**src/rtl/piso_pkg.sv**
```systemverilog
// Shared types and constants for the piso_d_ff parallel-in serial-out transmitter.
package piso_pkg;

  typedef enum logic [0:0] {
    IDLE  = 1'b0,
    SHIFT = 1'b1
  } state_t;

  localparam int DEFAULT_WIDTH   = 4;
  localparam bit MSB_FIRST_ORDER = 1'b1;
  localparam bit LSB_FIRST_ORDER = 1'b0;

endpackage

```
**src/rtl/piso_d_ff_if.sv**
```systemverilog
// Load handshake plus serial output bundle of piso_d_ff.
interface piso_d_ff_if import piso_pkg::*; #(
  parameter int WIDTH = DEFAULT_WIDTH
) ();

  logic [WIDTH-1:0] d_pin;
  logic             load_valid;
  logic             load_ready;
  logic             q_sout;
  logic             sout_valid;
  logic             sout_last;

  modport master (
    output d_pin, load_valid,
    input  load_ready, q_sout, sout_valid, sout_last
  );

  modport slave (
    input  d_pin, load_valid,
    output load_ready, q_sout, sout_valid, sout_last
  );

endinterface

```
**src/rtl/piso_bit_cnt.sv**
```systemverilog
// Loadable down-counter that saturates at zero and flags the zero state.
module piso_bit_cnt #(
  parameter int CW = 2
) (
  input  logic          clk,
  input  logic          rst,
  input  logic          load,
  input  logic          dec,
  input  logic [CW-1:0] load_val,
  output logic          zero
);

  logic [CW-1:0] cnt_r;

  // Count register: load wins over decrement, never wraps below zero.
  always_ff @(posedge clk or negedge rst) begin
    if (!rst) begin
      cnt_r <= '0;
    end else if (load) begin
      cnt_r <= load_val;
    end else if (dec && (cnt_r != '0)) begin
      cnt_r <= cnt_r - CW'(1);
    end else begin
      cnt_r <= cnt_r;
    end
  end

  assign zero = (cnt_r == '0);

endmodule

```
**src/rtl/piso_d_ff.sv**
```systemverilog
// Parallel-in serial-out shift register with valid/ready load and gapless streaming.
module piso_d_ff import piso_pkg::*; #(
  parameter int WIDTH     = DEFAULT_WIDTH,
  parameter bit MSB_FIRST = MSB_FIRST_ORDER
) (
  input logic        clk,
  input logic        rst,
  piso_d_ff_if.slave bus
);

  localparam int            CW       = $clog2(WIDTH);
  localparam logic [CW-1:0] LAST_IDX = CW'(WIDTH - 1);

  state_t           state_r;
  state_t           state_nxt_s;
  logic [WIDTH-1:0] shreg_r;
  logic             zero_s;
  logic             accept_s;
  logic             dec_s;
  logic             out_bit_s;
  logic             load_ready_s;
  logic             q_sout_s;
  logic             sout_valid_s;
  logic             sout_last_s;

  // load_ready never looks at load_valid, so accept has no loop through the source.
  assign accept_s  = bus.load_valid & load_ready_s;
  assign dec_s     = (state_r == SHIFT) & ~zero_s;
  assign out_bit_s = (MSB_FIRST == MSB_FIRST_ORDER) ? shreg_r[WIDTH-1] : shreg_r[0];

  piso_bit_cnt #(.CW(CW)) u_bit_cnt (
    .clk      (clk),
    .rst      (rst),
    .load     (accept_s),
    .dec      (dec_s),
    .load_val (LAST_IDX),
    .zero     (zero_s)
  );

  // State register.
  always_ff @(posedge clk or negedge rst) begin
    if (!rst) begin
      state_r <= IDLE;
    end else begin
      state_r <= state_nxt_s;
    end
  end

  // Next-state logic: a load on the last bit keeps streaming with no gap.
  always_comb begin
    state_nxt_s = state_r;
    case (state_r)
      IDLE: begin
        if (accept_s) state_nxt_s = SHIFT;
        else          state_nxt_s = IDLE;
      end
      SHIFT: begin
        if (!zero_s)       state_nxt_s = SHIFT;
        else if (accept_s) state_nxt_s = SHIFT;
        else               state_nxt_s = IDLE;
      end
      default: state_nxt_s = IDLE;
    endcase
  end

  // Output decode from registered state only.
  always_comb begin
    load_ready_s = 1'b1;
    q_sout_s     = 1'b0;
    sout_valid_s = 1'b0;
    sout_last_s  = 1'b0;
    case (state_r)
      IDLE: begin
        load_ready_s = 1'b1;
      end
      SHIFT: begin
        load_ready_s = zero_s;
        q_sout_s     = out_bit_s;
        sout_valid_s = 1'b1;
        sout_last_s  = zero_s;
      end
      default: begin
        load_ready_s = 1'b1;
      end
    endcase
  end

  // Shift register: d_pin is sampled only on accept, so X elsewhere never enters.
  always_ff @(posedge clk or negedge rst) begin
    if (!rst) begin
      shreg_r <= '0;
    end else if (accept_s) begin
      shreg_r <= bus.d_pin;
    end else if (state_r == SHIFT) begin
      if (MSB_FIRST == MSB_FIRST_ORDER) shreg_r <= {shreg_r[WIDTH-2:0], 1'b0};
      else                              shreg_r <= {1'b0, shreg_r[WIDTH-1:1]};
    end else begin
      shreg_r <= shreg_r;
    end
  end

  assign bus.load_ready = load_ready_s;
  assign bus.q_sout     = q_sout_s;
  assign bus.sout_valid = sout_valid_s;
  assign bus.sout_last  = sout_last_s;

endmodule

```
**src/flat_wrapper.sv**
```systemverilog
// flat-port wrapper written by rule: the top's interface ports become plain ports
module piso_d_ff_flat import piso_pkg::*;
#(
  parameter int WIDTH     = DEFAULT_WIDTH,
  parameter bit MSB_FIRST = MSB_FIRST_ORDER
)
  (clk, rst, bus_d_pin, bus_load_valid, bus_load_ready, bus_q_sout, bus_sout_valid, bus_sout_last);
  piso_d_ff_if #(.WIDTH(WIDTH)) bus_i ();
  input logic clk;
  input logic rst;
  input wire logic [$bits(bus_i.d_pin)-1:0] bus_d_pin;
  input wire logic [$bits(bus_i.load_valid)-1:0] bus_load_valid;
  output wire logic [$bits(bus_i.load_ready)-1:0] bus_load_ready;
  output wire logic [$bits(bus_i.q_sout)-1:0] bus_q_sout;
  output wire logic [$bits(bus_i.sout_valid)-1:0] bus_sout_valid;
  output wire logic [$bits(bus_i.sout_last)-1:0] bus_sout_last;
  assign bus_i.d_pin = bus_d_pin;
  assign bus_i.load_valid = bus_load_valid;
  assign bus_load_ready = bus_i.load_ready;
  assign bus_q_sout = bus_i.q_sout;
  assign bus_sout_valid = bus_i.sout_valid;
  assign bus_sout_last = bus_i.sout_last;
  piso_d_ff #(.WIDTH(WIDTH), .MSB_FIRST(MSB_FIRST)) u_core (.clk(clk), .rst(rst), .bus(bus_i));
endmodule
```
**config.mk**
```make
export PLATFORM = ihp-sg13g2
export DESIGN_NAME = piso_d_ff_flat
export DESIGN_NICKNAME = d
export VERILOG_FILES = /design/src/rtl/piso_pkg.sv /design/src/rtl/piso_d_ff_if.sv /design/src/rtl/piso_bit_cnt.sv /design/src/rtl/piso_d_ff.sv /design/src/flat_wrapper.sv
export SDC_FILE = /design/constraint.sdc
export NUM_CORES = 1
export LEC_CHECK = 0
export BUFFER_PORTS_ARGS = -buffer_cell sg13g2_buf_2
export CORE_AREA = 18 18 81 84
export DETAILED_ROUTE_END_ITERATION = 8
export DIE_AREA = 0 0 99 102
export GPL_ROUTABILITY_DRIVEN = 0
export HOLD_SLACK_MARGIN = 0.03
export MAX_ROUTING_LAYER = Metal4
export PLACE_DENSITY = 0.34
export RECOVER_POWER = 50
export SETUP_SLACK_MARGIN = 0.4
export SLEW_MARGIN = 10
export SYNTH_ARGS = -nofsm -noshare
export SYNTH_HDL_FRONTEND = slang
export SYNTH_SLANG_ARGS = --single-unit
```
**constraint.sdc**
```tcl
create_clock -name clk -period 0.8 [get_ports clk]
set_clock_uncertainty 0.05 [all_clocks]
set_input_delay 0.2 -clock clk [delete_from_list [all_inputs] [get_ports clk]]
set_output_delay 0.2 -clock clk [all_outputs]
set_load 0.02 [all_outputs]
```
==> results of run 1 <==
-- worst paths after layout --
path | slack [ns] | to | startpoint
worst max register to register | -0.03 | u_core.shreg_r[0]$_DFFE_PN0P_ | u_core.u_bit_cnt.cnt_r[0]$_DFFE_PN0P_
worst max-delay path | -0.09 | bus_load_ready | u_core.u_bit_cnt.cnt_r[0]$_DFFE_PN0P_
worst min-delay path | 0.17 | u_core.shreg_r[0]$_DFFE_PN0P_ | bus_d_pin[0]
max in group asynchronous | 0.33 | u_core.shreg_r[2]$_DFFE_PN0P_ | rst
worst min register to register | 0.26 | u_core.shreg_r[3]$_DFFE_PN0P_ | u_core.shreg_r[2]$_DFFE_PN0P_
min in group asynchronous | 0.33 | u_core.u_bit_cnt.cnt_r[0]$_DFFE_PN0P_ | rst
-- final cells by class --
type | instances | area share, %
Inverter | 6 | 3.33
Clock inverter | 1 | 0.555
Clock buffer | 3 | 2.77
Timing Repair Buffer | 22 | 30.3
Sequential cell | 7 | 35.5
Multi-Input combinational cell | 25 | 27.5
-- critical path: cells and delay by family (launching register included) --
| family | cells | cell delay, ns |
|---|---|---|
| flops | 1 | 0.20 |
| buf+inv | 1 | 0.14 |
| compound gates | 1 | 0.14 |
-- flip-flops by register name (all words and copies together), names as in the netlist --
register	cells
u_core.shreg_r	4
u_core.u_bit_cnt.cnt_r	2
u_core.state_r	1
-- repair_timing --
action | CTS | global route
hold buffers | 0 | 0
setup buffers | 6 | 1
pin swaps | 7 | 1
gates resized for setup | 11 | 2
setup endpoints to repair | 11 | 11
-- cell usage after synthesis --
master / instances / area share (%)
inv_1: 6 / 4.8
nand3_1: 1 / 1.3
nor2_2: 1 / 1.6
or2_1: 1 / 1.3
a21oi_1: 4 / 5.3
and2_1: 3 / 4.0
a221oi_1: 3 / 6.4
nand2b_1: 1 / 1.3
mux2_1: 2 / 5.3
dfrbpq_1: 7 / 50
nor2_1: 4 / 4.2
o21ai_1: 2 / 2.7
xor2_1: 1 / 2.1
buf_8: 2 / 6.9
nor2b_1: 2 / 2.7
-- cell families (layout without fill, tap and decap cells) --
kind of cell    Yosys count  count (layout)  synth area share, %
buf+inv                   8              32                 11.7
flops                     7               7                 50.1
xor+xnor                  1               1                 2.12
compound gates            9               9                 14.3
simple gates             13              13                 16.4
mux                       2               2                 5.31
-- power by group through the flow --
stage | clock (mW) | sequential, mW | combinational (mW)
floorplan | 0 | 0.778 | 0.356
global placement | 0 | 0.797 | 0.501
detailed placement | 0 | 0.793 | 0.495
CTS | 0.173 | 0.773 | 0.805
global route | 0.190 | 0.789 | 0.912
finish | 0.168 | 0.771 | 0.836
-- layer usage --
metal	wire length, um	share of wire, %	GRT usage [%]	vias to the layer above
Metal1	-	-	-	185
Metal2	896	63	5.83	126
Metal3	530	37	3.20	0
Metal4	0	0	0	0
Metal5	0	0	-	-
-- metrics by stage --
stage	cell area, um^2	setup slack [ns]
3_3_place_gp	780	0.00904
2_1_floorplan	720	-0.0109
4_1_cts	960	-0.0945
6_report	982	-0.0893
5_1_grt	982	-0.136
3_5_place_dp	780	0.0271
==> results.sh, run 1 <==
export IMPL_fin_tns_setup_ns=-0.224
export IMPL_die_h_um=102
export IMPL_seq_area_frac_synth_pct=50.1
export IMPL_ys_seq_elements=7
export IMPL_slowest_stage="dfrbpq_2"
export IMPL_grt_setup_unrepaired="yes"
export IMPL_regArea_um2=348
export IMPL_grt_antenna_before_repair=0
export IMPL_layout_common_cells="13 x buf_2, 7 x inv_1, 6 x buf_1, 5 x buf_8"
export IMPL_hp_class="primary input to flop"
export IMPL_required_ns=0.55
export IMPL_path_max_fanout=3
export IMPL_drv_fanout=0
export IMPL_wire_per_inst_um=22.3
export IMPL_internal_power_mw=1.30
export IMPL_initial_utilization_pct=17.1
export IMPL_synth_nets=47
export IMPL_dieArea_mm2=0.0101
export IMPL_powerDensity_mw_per_mm2=1810
export IMPL_grt_use_total_pct=3.02
export IMPL_pwr_share_clk_pct=9.5
export IMPL_fin_crit_sh_pct=111
export IMPL_layout_commonest_cell="buf_2"
export IMPL_multi_input_comb_area_um2=270
export IMPL_fin_crit_ns=0.889
export IMPL_ys_warnings_count=1
export IMPL_ys_types=15
export IMPL_utilization_pct=24.5
export IMPL_grt_max_degree=9
export IMPL_drv_cap=0
export IMPL_nNetsFinal=72
export IMPL_diodes=0
export IMPL_final_cells=64
export IMPL_io_buffers=10
export IMPL_switching_power_uw=478
export IMPL_cellLeakagePower_nw=194
export IMPL_r2r_cells=5
export IMPL_comb_power_share_pct=47.1
export IMPL_worst_slack_ns=-0.0893
export IMPL_ant_nets=0
export IMPL_rows=17
export IMPL_grt_pass1_vias=347
export IMPL_violations="negative setup slack"
export IMPL_avgSynthCellArea_um2=17.1
export IMPL_vias=311
export IMPL_crit_arrival_ns=0.64
export IMPL_cts_clk_slew_worst_paths_ns=0.06
export IMPL_worst_pin_slew_ns=0.220
export IMPL_ir_drop_mv=5.64
export IMPL_ioPinCount=11
export IMPL_end_kind="output pin"
export IMPL_syn_inst=40
export IMPL_taps=0
export IMPL_root_buffer="buf_2"
export IMPL_dp_cells=53
export IMPL_crit_path_max_incr_delay_ns=0.20
export IMPL_crit_chain="o21ai_1 -> buf_2"
export IMPL_swShare_pct=26.9
export IMPL_grt_pass1_wl_um=2200
export IMPL_cts_tree="built"
export IMPL_route_detailed_drc=0
export IMPL_grt_ovfl_total=0
export IMPL_synthToLayoutAreaGrowth_pct=43.5
export IMPL_viasPerCell=4.86
export IMPL_clock_sinks=7
export IMPL_finalWirelength_um=1430
export IMPL_start_kind="flop"
export IMPL_syn_area_um2=684
export IMPL_fp_dieW_um=99
export IMPL_holdWs_ns=0.173
export IMPL_seqPwrFrac_pct=43.4
export IMPL_n_fill_cell=295
export IMPL_firstDrtPassIters=3
export IMPL_slew_headroom_pct=91.2
export IMPL_holdPathStages=3
export IMPL_clkLatencyLatePin_ns=0.16
export IMPL_coreArea_mm2=0.00401
export IMPL_final_hold_viol_count=0
export IMPL_cts_buffer_depth=2
export IMPL_drv_slew=0
export IMPL_cts_buffers=3
export IMPL_worstSetupPathType="flop to output pin"
export IMPL_dpl_hpwl_um=1040
export IMPL_finalSetupViolCount=4
export IMPL_finalPower_mw=1.78
export IMPL_dr_first_iter_drc_count=15
export IMPL_drive_gt1_share_pct=40.6
export IMPL_status="finished with violations"
export IMPL_clock_fmax_ghz=1.12
export IMPL_h_tree_depth=1
Power figures use the tool's default switching activity.
==> run 2, diff against run 1 <==
==> constraint.sdc (replaced) <==
create_clock -name clk -period 1.1 [get_ports clk]
set_clock_uncertainty 0.05 [all_clocks]
set_input_delay 0.275 -clock clk [delete_from_list [all_inputs] [get_ports clk]]
set_output_delay 0.275 -clock clk [all_outputs]
set_load 0.02 [all_outputs]
==> run 2 against run 1 <==
  * The flow now finishes without violations
  * Via count rose by 16%
  * Core utilization down 0.63 points
  * First-iteration DRC count grew 67%
  * Worst hold slack improved by 0.078 ns
  * Sequential share of layout area grew 0.75 points
  * Count of clock-buffer cells in the layout unchanged
  * Final cell count is 3.1% higher
  * Total power down 30%
  * Flip-flop and latch count did not move
  * Register-to-register slack improved by 0.32 ns
  * Sequential power shrank 27%
  * Worst setup slack improved by 0.24 ns
  * Largest cell class unchanged
==> results.sh, run 2 (synthesis results as in run 1) <==
export IMPL_fp_dieW_um=99
export IMPL_cts_buffers=3
export IMPL_clock_fmax_ghz=1.06
export IMPL_grt_setup_unrepaired="yes"
export IMPL_clock_sinks=7
export IMPL_swShare_pct=27.8
export IMPL_placed_area_um2=773
export IMPL_fin_crit_sh_pct=86.0
export IMPL_largest_reg_flops=4
export IMPL_layout_common_cells="12 x buf_2, 10 x buf_1, 6 x inv_1, 5 x buf_8, 5 x dfrbpq_1"
export IMPL_h_tree_depth=1
export IMPL_firstDrtPassIters=4
export IMPL_viasPerCell=5.45
export IMPL_holdWs_ns=0.251
export IMPL_fin_area_um2=956
export IMPL_r2r_slack_ns=0.29
export IMPL_initial_utilization_pct=17.1
export IMPL_drv_fanout=0
export IMPL_cellLeakagePower_nw=194
export IMPL_drv_cap=0
export IMPL_powerDensity_mw_per_mm2=1300
export IMPL_pwr_share_clk_pct=9.5
export IMPL_layout_commonest_cell="buf_2"
export IMPL_grt_antenna_before_repair=0
export IMPL_cts_tree="built"
export IMPL_slew_headroom_pct=91.7
export IMPL_vias=360
export IMPL_finalPower_mw=1.24
export IMPL_ant_nets=0
export IMPL_fin_tns_setup_ns=0
export IMPL_top_layer="Metal4"
export IMPL_grt_use_total_pct=3.12
export IMPL_coreArea_mm2=0.00401
export IMPL_comb_power_share_pct=45.2
export IMPL_min_from="bus_d_pin[0]"
export IMPL_rows=17
export IMPL_top_regs="u_core.shreg_r (4), u_core.u_bit_cnt.cnt_r (2), u_core.state_r (1)"
export IMPL_ir_drop_mv=5.10
export IMPL_cts_buffer_depth=2
export IMPL_worstSetupPathType="flop to output pin"
export IMPL_finalSetupViolCount=0
export IMPL_io_buffers=10
export IMPL_drv_slew=0
export IMPL_status="complete, no violations"
export IMPL_switching_power_uw=345
export IMPL_grt_max_degree=8
export IMPL_dpl_hpwl_um=1010
export IMPL_internal_power_uw=897
export IMPL_grt_pass1_wl_um=2330
export IMPL_synthToLayoutAreaGrowth_pct=39.8
export IMPL_dr_first_iter_drc_count=25
export IMPL_worst_pin_slew_ns=0.209
export IMPL_route_detailed_drc=0
export IMPL_end_kind="output pin"
export IMPL_utilization_pct=23.8
export IMPL_nNetsFinal=74
export IMPL_grt_ovfl_total=0
export IMPL_n_fill_cell=297
export IMPL_route_metal4_wl_um=37
export IMPL_diodes=0
export IMPL_cts_clk_slew_worst_paths_ns=0.05
export IMPL_final_hold_viol_count=0
export IMPL_r2r_start="u_core.u_bit_cnt.cnt_r[0]$_DFFE_PN0P_"
export IMPL_path_max_fanout=3
export IMPL_seqPwrFrac_pct=45.3
export IMPL_drive_gt1_share_pct=36.4
export IMPL_start_kind="flop"
export IMPL_ioPinCount=11
export IMPL_root_buffer="buf_2"
export IMPL_cts_hold_buf=0
export IMPL_fin_crit_ns=0.946
export IMPL_wl_metal2_um=725
export IMPL_finalWirelength_um=1430
export IMPL_dieArea_mm2=0.0101
export IMPL_hp_class="primary input to flop"
export IMPL_die_h_um=102
export IMPL_required_ns=0.77
export IMPL_crit_arrival_ns=0.62
export IMPL_routed_wl_metal3_um=668
export IMPL_grt_pass1_vias=377
export IMPL_clkLatencyLatePin_ns=0.15
export IMPL_wire_per_inst_um=21.7
export IMPL_largest_register="u_core.shreg_r"
export IMPL_taps=0
export IMPL_cp_startpoint="u_core.u_bit_cnt.cnt_r[0]$_DFFE_PN0P_"
-- run 2: cell count changes in the layout (fill, tap and decap cells not counted), sizes merged --
cell / before / now
buf: 25 / 27
-- run 2: worst max-delay path: stages (launching register included) --
cell,delay [ns]
dfrbpq_1,0.21
o21ai_1,0.13
buf_2,0.13
-- run 2: final timing paths --
path                                                          to  cells after the start
min in group asynchronous  u_core.u_bit_cnt.cnt_r[1]$_DFFE_PN0P_                      1
max in group asynchronous          u_core.shreg_r[3]$_DFFE_PN0P_                      1
hold / removal                     u_core.shreg_r[0]$_DFFE_PN0P_                      3
setup reg to reg                   u_core.shreg_r[0]$_DFFE_PN0P_                      5
hold reg to reg                    u_core.shreg_r[2]$_DFFE_PN0P_                      2
setup / recovery                                  bus_load_ready                      2
-- run 2: repair_timing --
action,in CTS,in global routing
resized for setup,9,3
setup buffers,7,2
pin swaps,3,1
cloned,0,0
endpoints found under the setup margin,8,11
-- run 2: metal layers --
| metal | global-route usage, % | vias to the layer above |
|---|---|---|
| Metal5 | - | - |
| Metal4 | 0 | 0 |
| Metal3 | 3.57 | 11 |
| Metal2 | 5.69 | 159 |
| Metal1 | - | 190 |
-- run 2: power groups by stage --
stage / logic (mW) / registers, mW / clock network [mW]
after CTS: 0.516 / 0.566 / 0.122
after floorplan: 0.253 / 0.566 / 0
after global routing: 0.623 / 0.576 / 0.132
final: 0.562 / 0.563 / 0.118
after detailed placement: 0.343 / 0.584 / 0
after global placement: 0.352 / 0.585 / 0
-- run 2: area by class of cell --
class	instances	area, um^2	share of cell area (%)
Multi-Input combinational cell	25	270	28.3
Clock inverter	1	5.44	0.569
Timing Repair Buffer	24	272	28.5
Sequential cell	7	347	36.2
Clock buffer	3	27.2	2.85
Inverter	6	34.5	3.61
-- run 2: through the flow --
step / std cells / setup slack [ns]
floorplan: 40 / 0.289
global placement: 53 / 0.221
detailed placement: 53 / 0.201
CTS: 64 / 0.148
global route: 66 / 0.0701
finish: 66 / 0.154
==> run 3, diff against run 2 <==
--- a/config.mk
+++ b/config.mk
@@ -5,15 +5,16 @@
 export SDC_FILE = /design/constraint.sdc
 export NUM_CORES = 1
 export LEC_CHECK = 0
-export BUFFER_PORTS_ARGS = -buffer_cell sg13g2_buf_2
 export CORE_AREA = 18 18 81 84
+export CTS_BUF_LIST = sg13g2_buf_2 sg13g2_buf_4 sg13g2_buf_8
 export DETAILED_ROUTE_END_ITERATION = 8
 export DIE_AREA = 0 0 99 102
+export DONT_BUFFER_PORTS = 1
 export GPL_ROUTABILITY_DRIVEN = 0
 export HOLD_SLACK_MARGIN = 0.03
 export MAX_ROUTING_LAYER = Metal4
-export PLACE_DENSITY = 0.34
-export RECOVER_POWER = 50
+export PLACE_DENSITY = 0.31
+export RECOVER_POWER = 100
 export SETUP_SLACK_MARGIN = 0.4
 export SLEW_MARGIN = 10
 export SYNTH_ARGS = -nofsm -noshare
==> run 3 against run 2 <==
  * Global-route usage decreased by 0.27 points
  * Highest routed layer unchanged
  * Total power fell by 21%
  * Cell area shrank 25%
  * Largest cell class unchanged
  * Flip-flop and latch count unchanged
  * Largest power group unchanged
==> results.sh, run 3 (synthesis results as in run 1) <==
export IMPL_slew_headroom_pct=94.6
export IMPL_wl_metal2_um=680
export IMPL_cp_top_family="flip-flops"
export IMPL_seqPwrFrac_pct=57.1
export IMPL_hp_class="primary input to asynchronous set/reset pin"
export IMPL_cp_depth=2
export IMPL_fin_crit_ns=0.982
export IMPL_crit_chain="o21ai_1 -> buf_1"
export IMPL_cts_clk_slew_worst_paths_ns=0.05
export IMPL_drv_fanout=0
export IMPL_grt_antenna_before_repair=0
export IMPL_taps=0
export IMPL_top_regs="u_core.shreg_r (4), u_core.u_bit_cnt.cnt_r (2), u_core.state_r (1)"
export IMPL_cts_buffers=3
export IMPL_ant_nets=0
export IMPL_die_h_um=102
export IMPL_comb_power_share_pct=30.8
export IMPL_largest_register="u_core.shreg_r"
export IMPL_internal_power_uw=697
export IMPL_status="complete, no violations"
export IMPL_layout_commonest_cell="inv_1"
export IMPL_dieArea_mm2=0.0101
export IMPL_ir_drop_mv=3.54
export IMPL_route_detailed_drc=0
export IMPL_drive_gt1_share_pct=12.5
export IMPL_dpl_hpwl_um=998
export IMPL_largest_reg_flops=4
export IMPL_n_fill_cell=299
export IMPL_layout_common_cells="7 x inv_1, 6 x buf_1, 5 x nor2_1, 5 x dfrbpq_1"
export IMPL_holdWs_ns=0.162
export IMPL_routed_wl_metal3_um=620
export IMPL_fin_tns_setup_ns=0
export IMPL_grt_setup_unrepaired="yes"
export IMPL_viasPerCell=5.96
export IMPL_vias=286
export IMPL_ioPinCount=11
export IMPL_swShare_pct=29.5
export IMPL_cts_hold_buf=0
export IMPL_finalWirelength_um=1310
export IMPL_wire_per_inst_um=27.4
export IMPL_end_kind="output pin"
export IMPL_regArea_um2=347
export IMPL_dr_first_iter_drc_count=7
export IMPL_firstDrtPassIters=4
export IMPL_clock_sinks=7
export IMPL_initial_utilization_pct=17.1
export IMPL_cts_tree="built"
export IMPL_nNetsFinal=56
export IMPL_h_tree_depth=1
export IMPL_start_kind="flop"
export IMPL_powerDensity_mw_per_mm2=1370
export IMPL_final_hold_viol_count=0
export IMPL_worstSetupPathType="flop to output pin"
export IMPL_path_max_fanout=8
export IMPL_fp_dieW_um=99
export IMPL_cellLeakagePower_nw=206
export IMPL_multi_input_comb_area_um2=263
export IMPL_pwr_share_clk_pct=12.1
export IMPL_required_ns=0.77
export IMPL_crit_path_max_incr_delay_ns=0.26
export IMPL_synthToLayoutAreaGrowth_pct=5.04
export IMPL_clkLatencyLatePin_ns=0.15
export IMPL_utilization_pct=17.9
export IMPL_fin_crit_sh_pct=89.2
export IMPL_drv_cap=0
export IMPL_cts_buffer_depth=2
export IMPL_r2r_cells=4
export IMPL_route_metal4_wl_um=13
export IMPL_finalSetupViolCount=0
export IMPL_coreArea_mm2=0.00401
export IMPL_diodes=0
export IMPL_grt_max_degree=11
export IMPL_grt_use_total_pct=2.85
export IMPL_drv_slew=0
export IMPL_grt_pass1_wl_um=2020
export IMPL_grt_pass1_vias=299
export IMPL_finalPower_uw=988
export IMPL_worst_pin_slew_ns=0.136
export IMPL_io_buffers=0
export IMPL_switching_power_uw=291
export IMPL_grt_ovfl_total=0
export IMPL_rows=17
export IMPL_crit_buf_inv=1
export IMPL_root_buffer="buf_2"
export IMPL_slowest_stage="dfrbpq_2"
export IMPL_crit_arrival_ns=0.66
export IMPL_clock_fmax_ghz=1.02
==> run 3: changes by cell type in the layout (fill, tap and decap cells not counted), moves of 2 or more <==
| cell | change |
|---|---|
| and2_1 | +2 |
| buf_1 | -4 |
| buf_2 | -9 |
| and2_2 | -2 |
| buf_8 | -5 |
==> run 3: path summary, 6_finish.rpt <==
path | from | to | slack (ns)
setup / recovery | u_core.state_r$_DFF_PN0_ | bus_load_ready | 0.12
max in group asynchronous | rst | u_core.shreg_r[2]$_DFFE_PN0P_ | 0.81
min in group clk | bus_load_valid | u_core.state_r$_DFF_PN0_ | 0.16
setup reg to reg | u_core.state_r$_DFF_PN0_ | u_core.shreg_r[0]$_DFFE_PN0P_ | 0.26
hold reg to reg | u_core.shreg_r[1]$_DFFE_PN0P_ | u_core.shreg_r[2]$_DFFE_PN0P_ | 0.26
hold / removal | rst | u_core.shreg_r[0]$_DFFE_PN0P_ | 0.16
==> run 3: layout make-up <==
type / instances / share of cell area, %
Clock buffer: 3 / 3.79
Timing Repair Buffer: 6 / 6.06
Multi-Input combinational cell: 25 / 36.6
Inverter: 6 / 4.55
Sequential cell: 7 / 48.2
Clock inverter: 1 / 0.758
==> run 3: per-layer routing <==
| layer | GRT usage, % | up-vias | part of all wire, % |
|---|---|---|---|
| Metal5 | - | - | 0 |
| Metal4 | 0 | 0 | 0.99 |
| Metal3 | 3.49 | 4 | 47 |
| Metal2 | 4.89 | 129 | 52 |
| Metal1 | - | 153 | - |
==> run 3: power groups by stage <==
stage / sequential [mW] / clock [mW] / combinational, mW
2_1_floorplan: 0.566 / 0 / 0.253
3_3_place_gp: 0.594 / 0 / 0.274
3_5_place_dp: 0.592 / 0 / 0.268
4_1_cts: 0.573 / 0.124 / 0.319
5_1_grt: 0.579 / 0.138 / 0.342
6_report: 0.564 / 0.120 / 0.304
==> run 3: timing repair <==
item                       in CTS  in global routing
setup endpoints to repair      10                 10
setup buffers                   3                  1
pin swaps                       5                  4
gates resized for setup         2                  1
==> run 3: stage by stage <==
step	area (um^2)	instances	setup slack (ns)
final	719	48	0.118
after global routing	719	48	0.0501
after CTS	722	47	0.126
after detailed placement	660	40	0.257
after global placement	660	40	0.261
after floorplan	715	40	0.289
